File: config.mk
export PLATFORM = ihp-sg13g2
export DESIGN_NAME = ecc_result_fifo
export DESIGN_NICKNAME = d
export VERILOG_FILES = /design/src/rtl/ecc_result_fifo.sv
export SDC_FILE = /design/constraint.sdc
export NUM_CORES = 1
export LEC_CHECK = 0
export ABC_AREA = 0
export BUFFER_PORTS_ARGS = -buffer_cell sg13g2_buf_2
export CAP_MARGIN = 10
export CORE_ASPECT_RATIO = 0.9
export CORE_UTILIZATION = 64
export DETAILED_ROUTE_END_ITERATION = 10
export PLACE_DENSITY = 0.9
export SYNTH_ARGS = -nofsm -noshare
export SYNTH_HDL_FRONTEND = slang
export SYNTH_SLANG_ARGS = --single-unit
File: constraint.sdc
create_clock -name clk -period 2.59 [get_ports clk]
set_input_delay 0.1295 -clock clk [delete_from_list [all_inputs] [get_ports clk]]
set_output_delay 0.1295 -clock clk [all_outputs]
set_load 0.02 [all_outputs]
File: src/rtl/ecc_result_fifo.sv
// ecc_result_fifo: captures {err, data} on each op_done rising edge into a
// FWFT fifo with valid/ready read port and saturating result statistics.
//
// Ports:
//   clk, rst (async, active low)
//   op_done, data_in, err_in   capture side from the ECC top
//   clr                        sync clear of fifo, counters, overflow
//   out_valid/out_ready        FWFT read handshake, out_data/out_err head
//   level, full, empty         occupancy status
//   overflow                   sticky: a capture was dropped on full
//   cnt_clean/corr/uncorr      saturating result counters
module ecc_result_fifo #(
  parameter int DATA_WIDTH = 32,
  parameter int DEPTH      = 8,
  parameter int CNT_WIDTH  = 16
) (
  input  logic                    clk,
  input  logic                    rst,
  input  logic                    op_done,
  input  logic [DATA_WIDTH-1:0]   data_in,
  input  logic [1:0]              err_in,
  input  logic                    clr,
  input  logic                    out_ready,
  output logic                    out_valid,
  output logic [DATA_WIDTH-1:0]   out_data,
  output logic [1:0]              out_err,
  output logic [$clog2(DEPTH):0]  level,
  output logic                    full,
  output logic                    empty,
  output logic                    overflow,
  output logic [CNT_WIDTH-1:0]    cnt_clean,
  output logic [CNT_WIDTH-1:0]    cnt_corr,
  output logic [CNT_WIDTH-1:0]    cnt_uncorr
);

  localparam int AW = $clog2(DEPTH);
  localparam int LW = AW + 1;
  localparam int EW = DATA_WIDTH + 2;

  logic [EW-1:0] mem [DEPTH];
  logic [AW-1:0] wr_ptr;
  logic [AW-1:0] rd_ptr;
  logic [LW-1:0] level_q;
  logic          op_done_q;
  logic          hold_q;
  logic          cap;
  logic          pop;
  logic          push;
  logic          do_push;
  logic          do_pop;
  logic          do_cap;

  // hold_q blocks a level still high across reset from looking like an edge
  assign cap     = op_done & ~op_done_q & ~hold_q;
  assign full    = (level_q == LW'(DEPTH));
  assign empty   = (level_q == '0);
  assign out_valid = ~empty;
  assign pop     = out_valid & out_ready;
  // a pop in the same cycle frees the slot, so a full fifo still accepts
  assign push    = cap & (~full | pop);
  assign do_push = push & ~clr;
  assign do_pop  = pop & ~clr;
  assign do_cap  = cap & ~clr;
  assign level   = level_q;

  assign out_data = out_valid ? mem[rd_ptr][DATA_WIDTH-1:0] : '0;
  assign out_err  = out_valid ? mem[rd_ptr][EW-1:DATA_WIDTH] : '0;

  always_ff @(posedge clk or negedge rst) begin
    if (!rst) begin
      op_done_q <= 1'b0;
      hold_q    <= 1'b1;
    end else begin
      op_done_q <= op_done;
      if (!op_done) hold_q <= 1'b0;
    end
  end

  always_ff @(posedge clk) begin
    if (do_push) mem[wr_ptr] <= {err_in, data_in};
  end

  always_ff @(posedge clk or negedge rst) begin
    if (!rst) begin
      wr_ptr   <= '0;
      rd_ptr   <= '0;
      level_q  <= '0;
      overflow <= 1'b0;
    end else if (clr) begin
      wr_ptr   <= '0;
      rd_ptr   <= '0;
      level_q  <= '0;
      overflow <= 1'b0;
    end else begin
      if (do_push) wr_ptr <= wr_ptr + AW'(1);
      if (do_pop)  rd_ptr <= rd_ptr + AW'(1);
      if (do_push && !do_pop)      level_q <= level_q + LW'(1);
      else if (!do_push && do_pop) level_q <= level_q - LW'(1);
      if (cap && !push) overflow <= 1'b1;
    end
  end

  logic inc_clean;
  logic inc_corr;
  logic inc_uncorr;

  always_comb begin
    inc_clean  = 1'b0;
    inc_corr   = 1'b0;
    inc_uncorr = 1'b0;
    if (do_cap) begin
      unique case (1'b1)
        (err_in == 2'b00): inc_clean  = 1'b1;
        (err_in == 2'b01): inc_corr   = 1'b1;
        err_in[1]:         inc_uncorr = 1'b1;
        default:           ;
      endcase
    end
  end

  always_ff @(posedge clk or negedge rst) begin
    if (!rst) begin
      cnt_clean  <= '0;
      cnt_corr   <= '0;
      cnt_uncorr <= '0;
    end else if (clr) begin
      cnt_clean  <= '0;
      cnt_corr   <= '0;
      cnt_uncorr <= '0;
    end else begin
      if (inc_clean && cnt_clean != '1)
        cnt_clean <= cnt_clean + CNT_WIDTH'(1);
      if (inc_corr && cnt_corr != '1)
        cnt_corr <= cnt_corr + CNT_WIDTH'(1);
      if (inc_uncorr && cnt_uncorr != '1)
        cnt_uncorr <= cnt_uncorr + CNT_WIDTH'(1);
    end
  end

endmodule
After elaboration in Yosys (flattened, before gate mapping)
Memories as Yosys holds them, arrays and structs flattened.
Index checks and enable logic that the tools add are counted.
{"block": "word_totals", "ff_bits": 61, "ramBits": 272, "in_bits": 39, "out_inout_bits": 90, "wordCells": 78, "mem_count": 1}
{"block": "op_classes", "n_addsub": 7, "n_eq_ne": 5, "n_mux": 25, "bitwise": 13, "reduce_logical": 18}
{"memory": "mem", "words": 8, "word_bits": 34, "read_ports": 1, "rd_clocked_by_memory_dff": 0, "wr": 1, "line_no": "40", "text": "logic [EW-1:0] mem [DEPTH];"}
{"operator": "16-bit two-way mux", "count": 6}
{"operator": "16-bit by 1-bit adder with 16-bit output, second input constant", "count": 3}
{"operator": "16-bit != test, second input constant", "count": 3}
{"operator": "32-bit two-way mux", "count": 1}
{"operator": "3-bit two-way mux", "count": 4}
{"operator": "4-bit two-way mux", "count": 3}
{"operator": "2-bit nonzero test", "count": 6}
{"operator": "1-bit two-way mux", "count": 10}
{"operator": "1-bit bitwise AND", "count": 7}
{"operator": "3-bit by 1-bit adder with 3-bit output, second input constant", "count": 2}
{"operator": "1-bit logical AND", "count": 6}
{"operator": "1-bit inverter", "count": 5}
{"operator": "4-bit by 1-bit adder with 4-bit output, second input constant", "count": 1}
{"operator": "4-bit == test, second input constant", "count": 1}
{"operator": "4-bit logical NOT", "count": 1}
{"operator": "4-bit by 1-bit subtractor with 4-bit output, second input constant", "count": 1}
{"operator": "1-bit logical NOT", "count": 3}
{"operator": "3-bit nonzero test", "count": 1}
{"operator": "2-bit by 1-bit == test with 1-bit output, second input constant", "count": 1}
{"operator": "2-bit logical NOT", "count": 1}
{"operator": "2-bit two-way mux", "count": 1}
{"operator": "1-bit bitwise OR", "count": 1}

Logic depth before layout (Yosys ltp)
Gate-level depths: netlist of the first run.
{"block": "logic_depth", "ltp_word": 11, "ltp_mapped": 8, "mapped_depth_nobuf": 6}

Worst setup path after synthesis of the first run
OpenSTA, ideal clock, no wires.
{"block": "synth_timing", "kind": "flip-flop to flip-flop", "startpoint": "reg level_q[0], in the netlist level[0]", "endpoint": "mem mem[3][23] (netlist name)", "setup_ns": 0.122, "arrival_time_ns": 1.192, "t_required_ns": 2.468, "path_slack_ns": 1.276, "stages_incl_launch_ff": 9, "path_buffers": 4, "synth_period_minus_slack_ns": 1.314, "cell_sequence": "dfrbpq_1 > buf_4 > nor3_2 > a21o_1 > buf_2 > or4_1 > buf_4 > buf_4 > mux2_1"}
{"block": "synth_between", "elab_chain_cells": 8, "elab_cells_between_ends": 10, "cone_classes": "1 x eq/ne; 2 x mux; 6 x bitwise; 1 x reduce/logical"}
{"element": "start: declaration", "line_no": "43", "text": "logic [LW-1:0] level_q;"}
{"element": "start signal: assignment", "line_no": "97", "text": "if (do_push && !do_pop) level_q <= level_q + LW'(1);"}
{"element": "start signal: assignment", "line_no": "98", "text": "else if (!do_push && do_pop) level_q <= level_q - LW'(1);"}
{"element": "4-bit logical NOT", "line_no": "56", "text": "assign empty = (level_q == '0);"}
{"element": "1-bit inverter", "line_no": "57", "text": "assign out_valid = ~empty;"}
{"element": "1-bit bitwise AND", "line_no": "58", "text": "assign pop = out_valid & out_ready;"}
{"element": "1-bit bitwise OR *", "line_no": "60", "text": "assign push = cap & (~full | pop);"}
{"element": "1-bit bitwise AND *", "line_no": "60"}
{"element": "1-bit bitwise AND *", "line_no": "61", "text": "assign do_push = push & ~clr;"}
{"element": "1-bit two-way mux *", "line_no": "80", "text": "if (do_push) mem[wr_ptr] <= {err_in, data_in};"}
{"element": "1-bit two-way mux (not written as such) *", "line_no": "80"}
{"element": "end: declaration", "line_no": "40"}
Mark *: on every way between the ends. The rest lies on a longest branch, timed or not.

Worst setup path in the final report of the first run
{"block": "layout_timing", "startpoint": "in op_done", "endpoint": "mem mem[7][24] (netlist name)"}
{"block": "layout_between", "elab_chain_cells": 6}
{"element": "start: declaration", "line_no": "19", "text": "input logic op_done,"}
{"element": "1-bit bitwise AND (2 in series)", "line_no": "54", "text": "assign cap = op_done & ~op_done_q & ~hold_q;"}
{"element": "1-bit bitwise AND", "line_no": "60"}
{"element": "1-bit bitwise AND", "line_no": "61"}
{"element": "1-bit two-way mux", "line_no": "80"}
{"element": "1-bit two-way mux (not written as such)", "line_no": "80"}
No other way between the ends.

==> flow_metrics.tcl, run 1 <==
set metrics [dict create \
    postRouteAntennaNets 0 \
    worst-path-max-fanout 8 \
    tap_cells 0 \
    vias_per_cell 6.401 \
    cts.sinks 333 \
    fp-row-count 53 \
    avgSynthCellArea_um2 23.55 \
    wirelength_um 54020 \
    fin_crit_ns 2.094 \
    cp.required_ns 2.79 \
    crit_chain "dlygate4sd3_1 -> buf_2 -> nand3b_1 -> a21oi_2 -> nand4_1 -> buf_2 -> mux2_1" \
    drt_iter0_drc 765 \
    max_stage_delay_ns 0.70 \
    syn-instance-count 1241 \
    coreArea_um2 45000 \
    area_delta_synth_final_pct 17.75 \
    setup_viol 0 \
    r2r-start "hold_q$_DFFE_PN1N_" \
    rsz0062_at_grt "no" \
    worstSetupStartpointType "input pin" \
    seq_area_frac_synth_pct 55.82 \
    hold_class "input pin to register" \
    holdCritStartpoint "data_in[4]" \
    timing.fmax_ghz 0.4775 \
    p_int_w 0.01106 \
    fp.dieH_um 237.7 \
    synth_most_common_cell "dfrbpq_1" \
    cts_buffers 51 \
    switchingPower_w 0.002332 \
    worstMarginPinSlew_ns 0.7843 \
    synth_top_area_cell "dfrbpq_1" \
    drive_gt1_share_pct 12.49 \
    die_x_um 260.2 \
    start_util_pct 64.93 \
    max-slew-margin-rel_pct 68.72 \
    post_cts_resized 0 \
    path_common_cell "buf_2" \
    leakagePower_nw 930.1 \
    drv_fanout 0 \
    die_area_um2 61860 \
    cts_max_path_buffers 3 \
    path_class "input pin to register" \
    crit_arrival_ns 2.29 \
    grt_usage_pct 11.28 \
    gp_congestion 0.5090 \
    fillCellCount 1621 \
    clockPowerShare_pct 33.4 \
    switching_share_pct 17.40 \
    max-cap-violations 0 \
    grt_pass1_wl_um 83650 \
    grt_max_degree 9 \
    power_frac_seq_pct 57.1 \
    fin_nets 1716 \
    status "completed" \
    drtPass1Iterations 4 \
    path_clk_slew_ns 0.03 \
    synthTopCellsByArea "dfrbpq_1 56%, mux2_1 18%, mux4_1 8.9%, a21oi_1 2.1%, buf_1 2.0%" \
    vias 10770 \
    startpoint "op_done" \
    clock_latency_ns 0.32 \
    antenna_found_initial 0 \
    finalHoldViolCount 0 \
    grt_pass1_vias 11370 \
    synth_top_area_share_pct 55.82 \
    p_per_area_nw_per_um2 389.3 \
    yosys.cell_types.count 35 \
    syn-cell-area_um2 29220 \
    synthFlopType "dfrbpq_1" \
    pin_count 129 \
    gr-total-overflow 0 \
    power_frac_comb_pct 9.5 \
    post-route-period-util_pct 80.86 \
    postCtsSetupRepairBufs 0 \
    critPathSlowestCell "nand4_1" \
    finalSetupTns_ns 0 \
    ys_ff_latch 333 \
    tritoncts "built" \
    yosys-top-cells-count "333 x dfrbpq_1, 286 x mux2_1, 81 x buf_1" \
    slew_violations 0 \
    critical-path-top-delay-family "simple AND/OR/NAND/NOR gates" \
    htree_levels 3 \
    worst-path-buf-inv 3 \
    end_kind "register" \
    post-route-util_pct 76.46 \
    num_antenna_cells 0 \
    skew_ns 0.008740 \
    dp_hpwl_um 38030 \
    cts_root_buf "buf_8" \
    yosysWarnings 1 \
    port_buffers 128 \
    vdd_drop_max_v 0.007769 \
    wire_per_inst_um 32.12 \
    drc 0 \
]
-- kinds of logic after synthesis --
logic type                Yosys count  synth area share [%]
AOI/OAI and AO/OA                 100                 3.284
xor gates and xnor gates            5                0.2484
muxes                             354                 26.62
buffers and inverters             158                 4.731
other                               1               0.02484
DFF                               333                 55.82
and+or+nand+nor                   290                 9.264
-- final timing paths --
kind | endpoint | slack (ns) | cells after the start
hold reg to reg | hold_q$_DFFE_PN1N_ | 0.31 | 1
min in group asynchronous | cnt_corr[11]$_DFFE_PN0P_ | 0.36 | 2
max in group asynchronous | cnt_uncorr[1]$_DFFE_PN0P_ | 1.58 | 5
setup reg to reg | mem[7][24]$_DFFE_PP_ | 0.54 | 5
hold / removal | mem[6][4]$_DFFE_PP_ | 0.06 | 2
setup / recovery | mem[7][24]$_DFFE_PP_ | 0.50 | 7
-- metrics by stage --
step	cell area (um2)	cells	setup WS [ns]	total power, W	hold slack (ns)
2_1_floorplan	31190	1512	1.276	0.008534	0.1617
3_3_place_gp	31960	1622	0.6558	0.008882	0.2396
3_5_place_dp	31960	1622	0.5609	0.008938	0.2478
4_1_cts	34410	1682	0.5053	0.01340	0.04051
5_1_grt	34410	1682	0.3907	0.01372	0.03611
6_report	34410	1682	0.4957	0.01340	0.06309
-- power groups by stage --
stage / Sequential [W] / Combinational, W / Clock, W
after floorplan: 0.00763 / 0.000903 / 0
after global placement: 0.00768 / 0.00120 / 0
after detailed placement: 0.00770 / 0.00124 / 0
after CTS: 0.00765 / 0.00127 / 0.00448
after global routing: 0.00768 / 0.00138 / 0.00466
final: 0.00765 / 0.00127 / 0.00447
-- area by class of cell --
type | count | area [um2] | area share [%]
Sequential cell | 333 | 16310 | 47.41
Multi-Input combinational cell | 749 | 11520 | 33.48
Clock buffer | 58 | 2413 | 7.013
Timing Repair Buffer | 242 | 2038 | 5.921
Tie cell | 272 | 1974 | 5.737
Inverter | 28 | 152.4 | 0.4429
-- layout by cell type, fill, tap and decap left out, types with 41 or more instances in the layout --
cell type,netlist,routed
a21oi_1,68,68
buf_1,81,95
buf_16,0,48
buf_2,21,145
dfrbpq_1,333,333
mux2_1,286,286
mux4_1,68,68
nand2_1,63,63
nor2_1,41,41
tiehi,1,272
-- per-layer routing --
metal | global-route usage (%) | wire length, um
Metal4 | 0.3957 | 1771
Metal3 | 15.98 | 21610
Metal2 | 30.34 | 30620
Metal5 | 0 | 15
-- worst register-to-register path: stages, from the launching register on --
cell and delay [ns]:
dfrbpq_1 0.19, nand3b_1 0.31, a21oi_2 0.24, nand4_1 0.70
buf_2 0.31, mux2_1 0.17
-- flip-flops by register name, indices dropped and copies added (netlist names) --
register / cells
cnt_clean: 16
cnt_corr: 16
cnt_uncorr: 16
hold_q: 1
level: 4
mem: 272
op_done_q: 1
overflow: 1
rd_ptr: 3
wr_ptr: 3
-- what timing repair did --
item / 4_1_cts / 5_1_grt
endpoints found under the setup margin: 0 / 0
endpoints found under the hold margin: 4 / 0
hold buffers: 2 / 0
(Power assumes the default switching activity.)
==> run 2, diff against run 1 <==
--- a/config.mk
+++ b/config.mk
@@ -9,9 +9,9 @@
 export BUFFER_PORTS_ARGS = -buffer_cell sg13g2_buf_2
 export CAP_MARGIN = 10
 export CORE_ASPECT_RATIO = 0.9
-export CORE_UTILIZATION = 64
+export CORE_UTILIZATION = 60
 export DETAILED_ROUTE_END_ITERATION = 10
-export PLACE_DENSITY = 0.9
+export PLACE_DENSITY = 0.85
 export SYNTH_ARGS = -nofsm -noshare
 export SYNTH_HDL_FRONTEND = slang
 export SYNTH_SLANG_ARGS = --single-unit
==> constraint.sdc (replaced) <==
create_clock -name clk -period 2.1 [get_ports clk]
set_input_delay 0.105 -clock clk [delete_from_list [all_inputs] [get_ports clk]]
set_output_delay 0.105 -clock clk [all_outputs]
set_load 0.02 [all_outputs]
==> flow_metrics.tcl, run 2 (same netlist as run 1, synthesis figures left out) <==
set metrics [dict create \
    status "completed" \
    die_x_um 267.6 \
    post-route-util_pct 71.54 \
    path_class "register to output port" \
    drt_iter0_drc 587 \
    grt_pass1_vias 11390 \
    num_antenna_cells 0 \
    wl_metal3_um 22420 \
    power_frac_seq_pct 57.1 \
    setup_viol 0 \
    vias 10580 \
    die_area_um2 65400 \
    postRouteAntennaNets 0 \
    finalSetupTns_ns 0 \
    grt_max_degree 9 \
    switchingPower_w 0.002846 \
    timing.fmax_ghz 0.5192 \
    coreArea_um2 48300 \
    largest-register "mem" \
    gr-total-overflow 0 \
    p_per_area_nw_per_um2 477.5 \
    tritoncts "built" \
    tap_cells 0 \
    skew_ns 0.009287 \
    largest_reg_flops 272 \
    worst-path-max-fanout 8 \
    final_cell_mix "333 x dfrbpq_1, 286 x mux2_1, 272 x tiehi" \
    rsz0062_at_grt "no" \
    dp_hpwl_um 38090 \
    fp.dieH_um 244.4 \
    vdd_drop_max_v 0.007299 \
    wirelength_um 52110 \
    crit_chain "nor3_2 -> nor2b_1 -> buf_1 -> buf_1 -> buf_1 -> a21oi_1 -> buf_2" \
    cts.sinks 333 \
    clockPowerShare_pct 33.4 \
    wl_metal2_um 28450 \
    p_int_w 0.01365 \
    port_buffers 128 \
    start_util_pct 60.50 \
    vias_per_cell 6.248 \
    worstMarginPinSlew_ns 0.7398 \
    crit_arrival_ns 1.82 \
    fillCellCount 1931 \
    fin_crit_ns 1.926 \
    postCtsSetupRepairBufs 0 \
    regArea_um2 16310 \
    worstSetupStartpointType "register" \
    switching_share_pct 17.25 \
    grt_pass1_wl_um 81150 \
    cts_buffers 51 \
    fin_nets 1728 \
    cts_root_buf "buf_8" \
    clock_latency_ns 0.32 \
    grt_usage_pct 10.42 \
    path_common_cell "buf_1" \
    max-cap-violations 0 \
    drc 0 \
    drv_fanout 0 \
    final_common_cell "dfrbpq_1" \
    max-slew-margin-rel_pct 70.49 \
    power_frac_comb_pct 9.5 \
    end_kind "output port" \
    critPathSlowestCell "nor3_2" \
    area_delta_synth_final_pct 18.24 \
    pin_count 129 \
    power_w 0.01650 \
    pre_cts_ws_ns 0.2354 \
    drtPass1Iterations 5 \
    hold_class "input pin to register" \
    cts_max_path_buffers 3 \
    antenna_found_initial 0 \
    setup_ws_ns 0.1738 \
    finalHoldViolCount 0 \
    gp_congestion 0.5130 \
    wl_metal4_um 1241 \
    cp.required_ns 2.00 \
    post-route-period-util_pct 91.72 \
    drive_gt1_share_pct 12.69 \
    htree_levels 3 \
    path_clk_slew_ns 0.03 \
    fp-row-count 55 \
    whs_ns 0.04152 \
    wire_per_inst_um 30.76 \
    max_stage_delay_ns 0.24 \
    slew_violations 0 \
    multi_input_area_um2 11520 \
    leakagePower_nw 1113 \
]
==> run 2: layout make-up <==
cell class | instances | share of cell area, %
multi-input combinational | 749 | 33.34
timing repair buffer | 254 | 6.307
inverter | 28 | 0.4411
tie | 272 | 5.713
clock buffer | 58 | 6.984
sequential | 333 | 47.21
==> run 2: worst max-delay path, delay by kind of cell (launching register included) <==
kind | cells | cell delay, ns
buffers and inverters | 4 | 0.74
and+or+nand+nor | 2 | 0.45
DFF | 1 | 0.23
AOI/OAI and AO/OA | 1 | 0.09
==> run 2: routing by layer <==
metal	vias to the layer above	part of all wire (%)	GRT usage, %
Metal1	5413	-	-
Metal2	4936	55	26.56
Metal3	233	43	16.11
Metal5	-	0.012	0
Metal4	2	2.4	0.2501
==> run 2: repair_timing <==
item,CTS,global route
hold buffers,3,0
endpoints found under the hold margin,5,0
setup endpoints to repair,0,1
gates resized for setup,0,1
==> run 2: path summary, 6_finish.rpt <==
path	cells after the start	start	endpoint	slack, ns
min in group asynchronous	2	rst	cnt_clean[10]$_DFFE_PN0P_	0.38
worst max register to register	5	hold_q$_DFFE_PN1N_	mem[7][13]$_DFFE_PP_	0.25
max in group asynchronous	5	rst	cnt_uncorr[1]$_DFFE_PN0P_	1.07
worst min-delay path	2	data_in[18]	mem[6][18]$_DFFE_PP_	0.04
worst min register to register	1	hold_q$_DFFE_PN1N_	hold_q$_DFFE_PN1N_	0.31
worst max-delay path	7	level[0]$_DFFE_PN0P_	out_data[24]	0.17
==> run 2: power by group through the flow <==
stage / clock network (W) / logic, W / registers (W)
2_1_floorplan: 0 / 0.00111 / 0.00941
3_3_place_gp: 0 / 0.00151 / 0.00947
3_5_place_dp: 0 / 0.00154 / 0.00950
4_1_cts: 0.00552 / 0.00157 / 0.00943
5_1_grt: 0.00575 / 0.00171 / 0.00946
6_report: 0.00551 / 0.00157 / 0.00943
==> run 2: through the flow <==
stage               instance area [um2]  std cells
floorplan                         31190       1512
global placement                  32090       1633
detailed placement                32090       1633
CTS                               34550       1694
global route                      34550       1694
finish                            34550       1694
==> run 3, diff against run 2 <==
--- a/config.mk
+++ b/config.mk
@@ -6,11 +6,14 @@
 export NUM_CORES = 1
 export LEC_CHECK = 0
 export ABC_AREA = 0
+export ABC_CLOCK_PERIOD_IN_PS = 2100
 export BUFFER_PORTS_ARGS = -buffer_cell sg13g2_buf_2
 export CAP_MARGIN = 10
 export CORE_ASPECT_RATIO = 0.9
+export CORE_MARGIN = 25
 export CORE_UTILIZATION = 60
 export DETAILED_ROUTE_END_ITERATION = 10
+export HOLD_SLACK_MARGIN = 0.1
 export PLACE_DENSITY = 0.85
 export SYNTH_ARGS = -nofsm -noshare
 export SYNTH_HDL_FRONTEND = slang
==> flow_metrics.tcl, run 3 (same netlist as run 1, synthesis figures left out) <==
set metrics [dict create \
    max_stage_delay_ns 0.29 \
    drive_gt1_share_pct 12.35 \
    skew_ns 0.006690 \
    cp.required_ns 2.00 \
    reg2reg_to "mem[4][19]$_DFFE_PP_" \
    critical-path-top-delay-family "buffers and inverters" \
    holdPathEnd "cnt_clean[0]$_DFFE_PN0P_" \
    end_kind "output port" \
    tap_cells 0 \
    postCtsSetupRepairBufs 0 \
    fp.dieH_um 259.4 \
    fp-row-count 55 \
    postRouteAntennaNets 0 \
    cts_buffers 51 \
    worst-path-max-fanout 8 \
    fin_cells 1725 \
    die_area_um2 73300 \
    area_delta_synth_final_pct 20.12 \
    rsz0062_at_grt "no" \
    placedCellCount 1630 \
    p_per_area_nw_per_um2 470.9 \
    multi_input_area_um2 11520 \
    final_common_cell "dfrbpq_1" \
    final_cell_mix "333 x dfrbpq_1, 286 x mux2_1, 272 x tiehi" \
    r2r-start "hold_q$_DFFE_PN1N_" \
    largest_reg_flops 272 \
    status "completed" \
    leakagePower_nw 1096 \
    start_util_pct 60.63 \
    slew_violations 0 \
    regArea_um2 16310 \
    finalSetupTns_ns 0 \
    fillCellCount 1849 \
    tritoncts "built" \
    antenna_found_initial 0 \
    coreArea_um2 48200 \
    path_clk_slew_ns 0.03 \
    path_common_cell "buf_1" \
    worst-path-buf-inv 3 \
    critPathSlowestCell "nor2b_1" \
    grt_usage_pct 9.081 \
    cts_root_buf "buf_8" \
    post_cts_resized 0 \
    holdPathStages 5 \
    gr-total-overflow 0 \
    reg2reg_slack_ns 0.43 \
    cts_max_path_buffers 3 \
    hold_class "input pin to register" \
    pin_count 129 \
    finalHoldViolCount 0 \
    vdd_drop_max_v 0.004848 \
    max-cap-violations 0 \
    cts.sinks 333 \
    fin_crit_ns 1.928 \
    clock_latency_ns 0.32 \
    dp_hpwl_um 38370 \
    path_class "register to output port" \
    crit_chain "nor3_2 -> nor2b_1 -> buf_1 -> buf_1 -> a21oi_1 -> buf_2" \
    holdCritStartpoint "err_in[0]" \
    htree_levels 3 \
    wire_per_inst_um 30.37 \
    grt_pass1_wl_um 80480 \
    max-slew-margin-rel_pct 80.12 \
    vias_per_cell 6.113 \
    worstMarginPinSlew_ns 0.4984 \
    drt_iter0_drc 761 \
    drc 0 \
    grt_pass1_vias 11080 \
    vias 10550 \
    timing.fmax_ghz 0.5186 \
    gp_congestion 0.5226 \
    largest-register "mem" \
    post-route-period-util_pct 91.82 \
    wirelength_um 52390 \
    crit_arrival_ns 1.82 \
    grt_max_degree 9 \
    num_antenna_cells 0 \
    worstRegToRegCells 6 \
    fin_nets 1759 \
    worstSetupStartpointType "register" \
    die_x_um 282.6 \
    drv_fanout 0 \
    port_buffers 128 \
    setup_viol 0 \
    drtPass1Iterations 5 \
]
[run 3: cell types whose count changed in the layout (fill, tap and decap cells not counted), sizes merged]
| cell | before | now |
|---|---|---|
| dlygate4sd3 | 3 | 37 |
| buf | 309 | 306 |
[run 3: layout make-up]
class	instances	share of cell area (%)
clock buffers	58	6.875
inverters	28	0.4342
multi-input cells	749	32.82
flip-flops and latches	333	46.47
tie cells	272	5.624
repair buffers	285	7.774
[run 3: layer usage]
metal	track usage, %	up-vias	wire (um)
Metal5	0.009299	-	12
Metal4	0.06344	4	1243
Metal2	23.12	4843	28650
Metal1	-	5483	-
Metal3	14.04	215	22480
[run 3: worst max-delay path by stage]
stage / from / end / slack [ns] / cells past startpoint
detailed placement: hold_q$_DFFE_PN1N_ / mem[2][25]$_DFFE_PP_ / 0.47 / 6
CTS: level[0]$_DFFE_PN0P_ / out_data[27] / 0.17 / 6
finish: level[0]$_DFFE_PN0P_ / out_data[27] / 0.17 / 6
global route: level[2]$_DFFE_PN0P_ / out_data[27] / 0.03 / 6
global placement: op_done_q$_DFF_PN0_ / mem[7][27]$_DFFE_PP_ / 0.50 / 6
floorplan: level[0]$_DFFE_PN0P_ / mem[3][23]$_DFFE_PP_ / 0.79 / 8
[run 3: report_power, final]
part | total (W) | switching [W] | internal [W]
Clock | 0.00550 | 0.00185 | 0.00365
Combinational | 0.00160 | 0.000796 | 0.000799
Sequential | 0.00943 | 0.000197 | 0.00923
Total | 0.0165 | 0.00285 | 0.0137
[run 3: repair_timing]
item,CTS,global route
endpoints found under the hold margin,265,0
setup endpoints to repair,0,0
hold buffers,37,0
[run 3: stage by stage]
step | instance area (um2) | hold WS (ns) | utilization [%] | worst slack, ns | power [W]
2_1_floorplan | 31190 | 0.1372 | - | 0.7856 | 0.01053
3_3_place_gp | 32080 | 0.2160 | 66.57 | 0.5026 | 0.01100
3_5_place_dp | 32080 | 0.2262 | 66.57 | 0.4720 | 0.01105
4_1_cts | 35100 | 0.1278 | 72.83 | 0.1715 | 0.01656
5_1_grt | 35100 | 0.1627 | 72.83 | 0.02725 | 0.01693
6_report | 35100 | 0.1541 | 72.83 | 0.1718 | 0.01653
[run 3: worst min-delay path: stages]
cell and delay [ns]:
buf_2 0.09, or2_1 0.10, o21ai_1 0.07, nand2_1 0.04, nor2_1 0.04
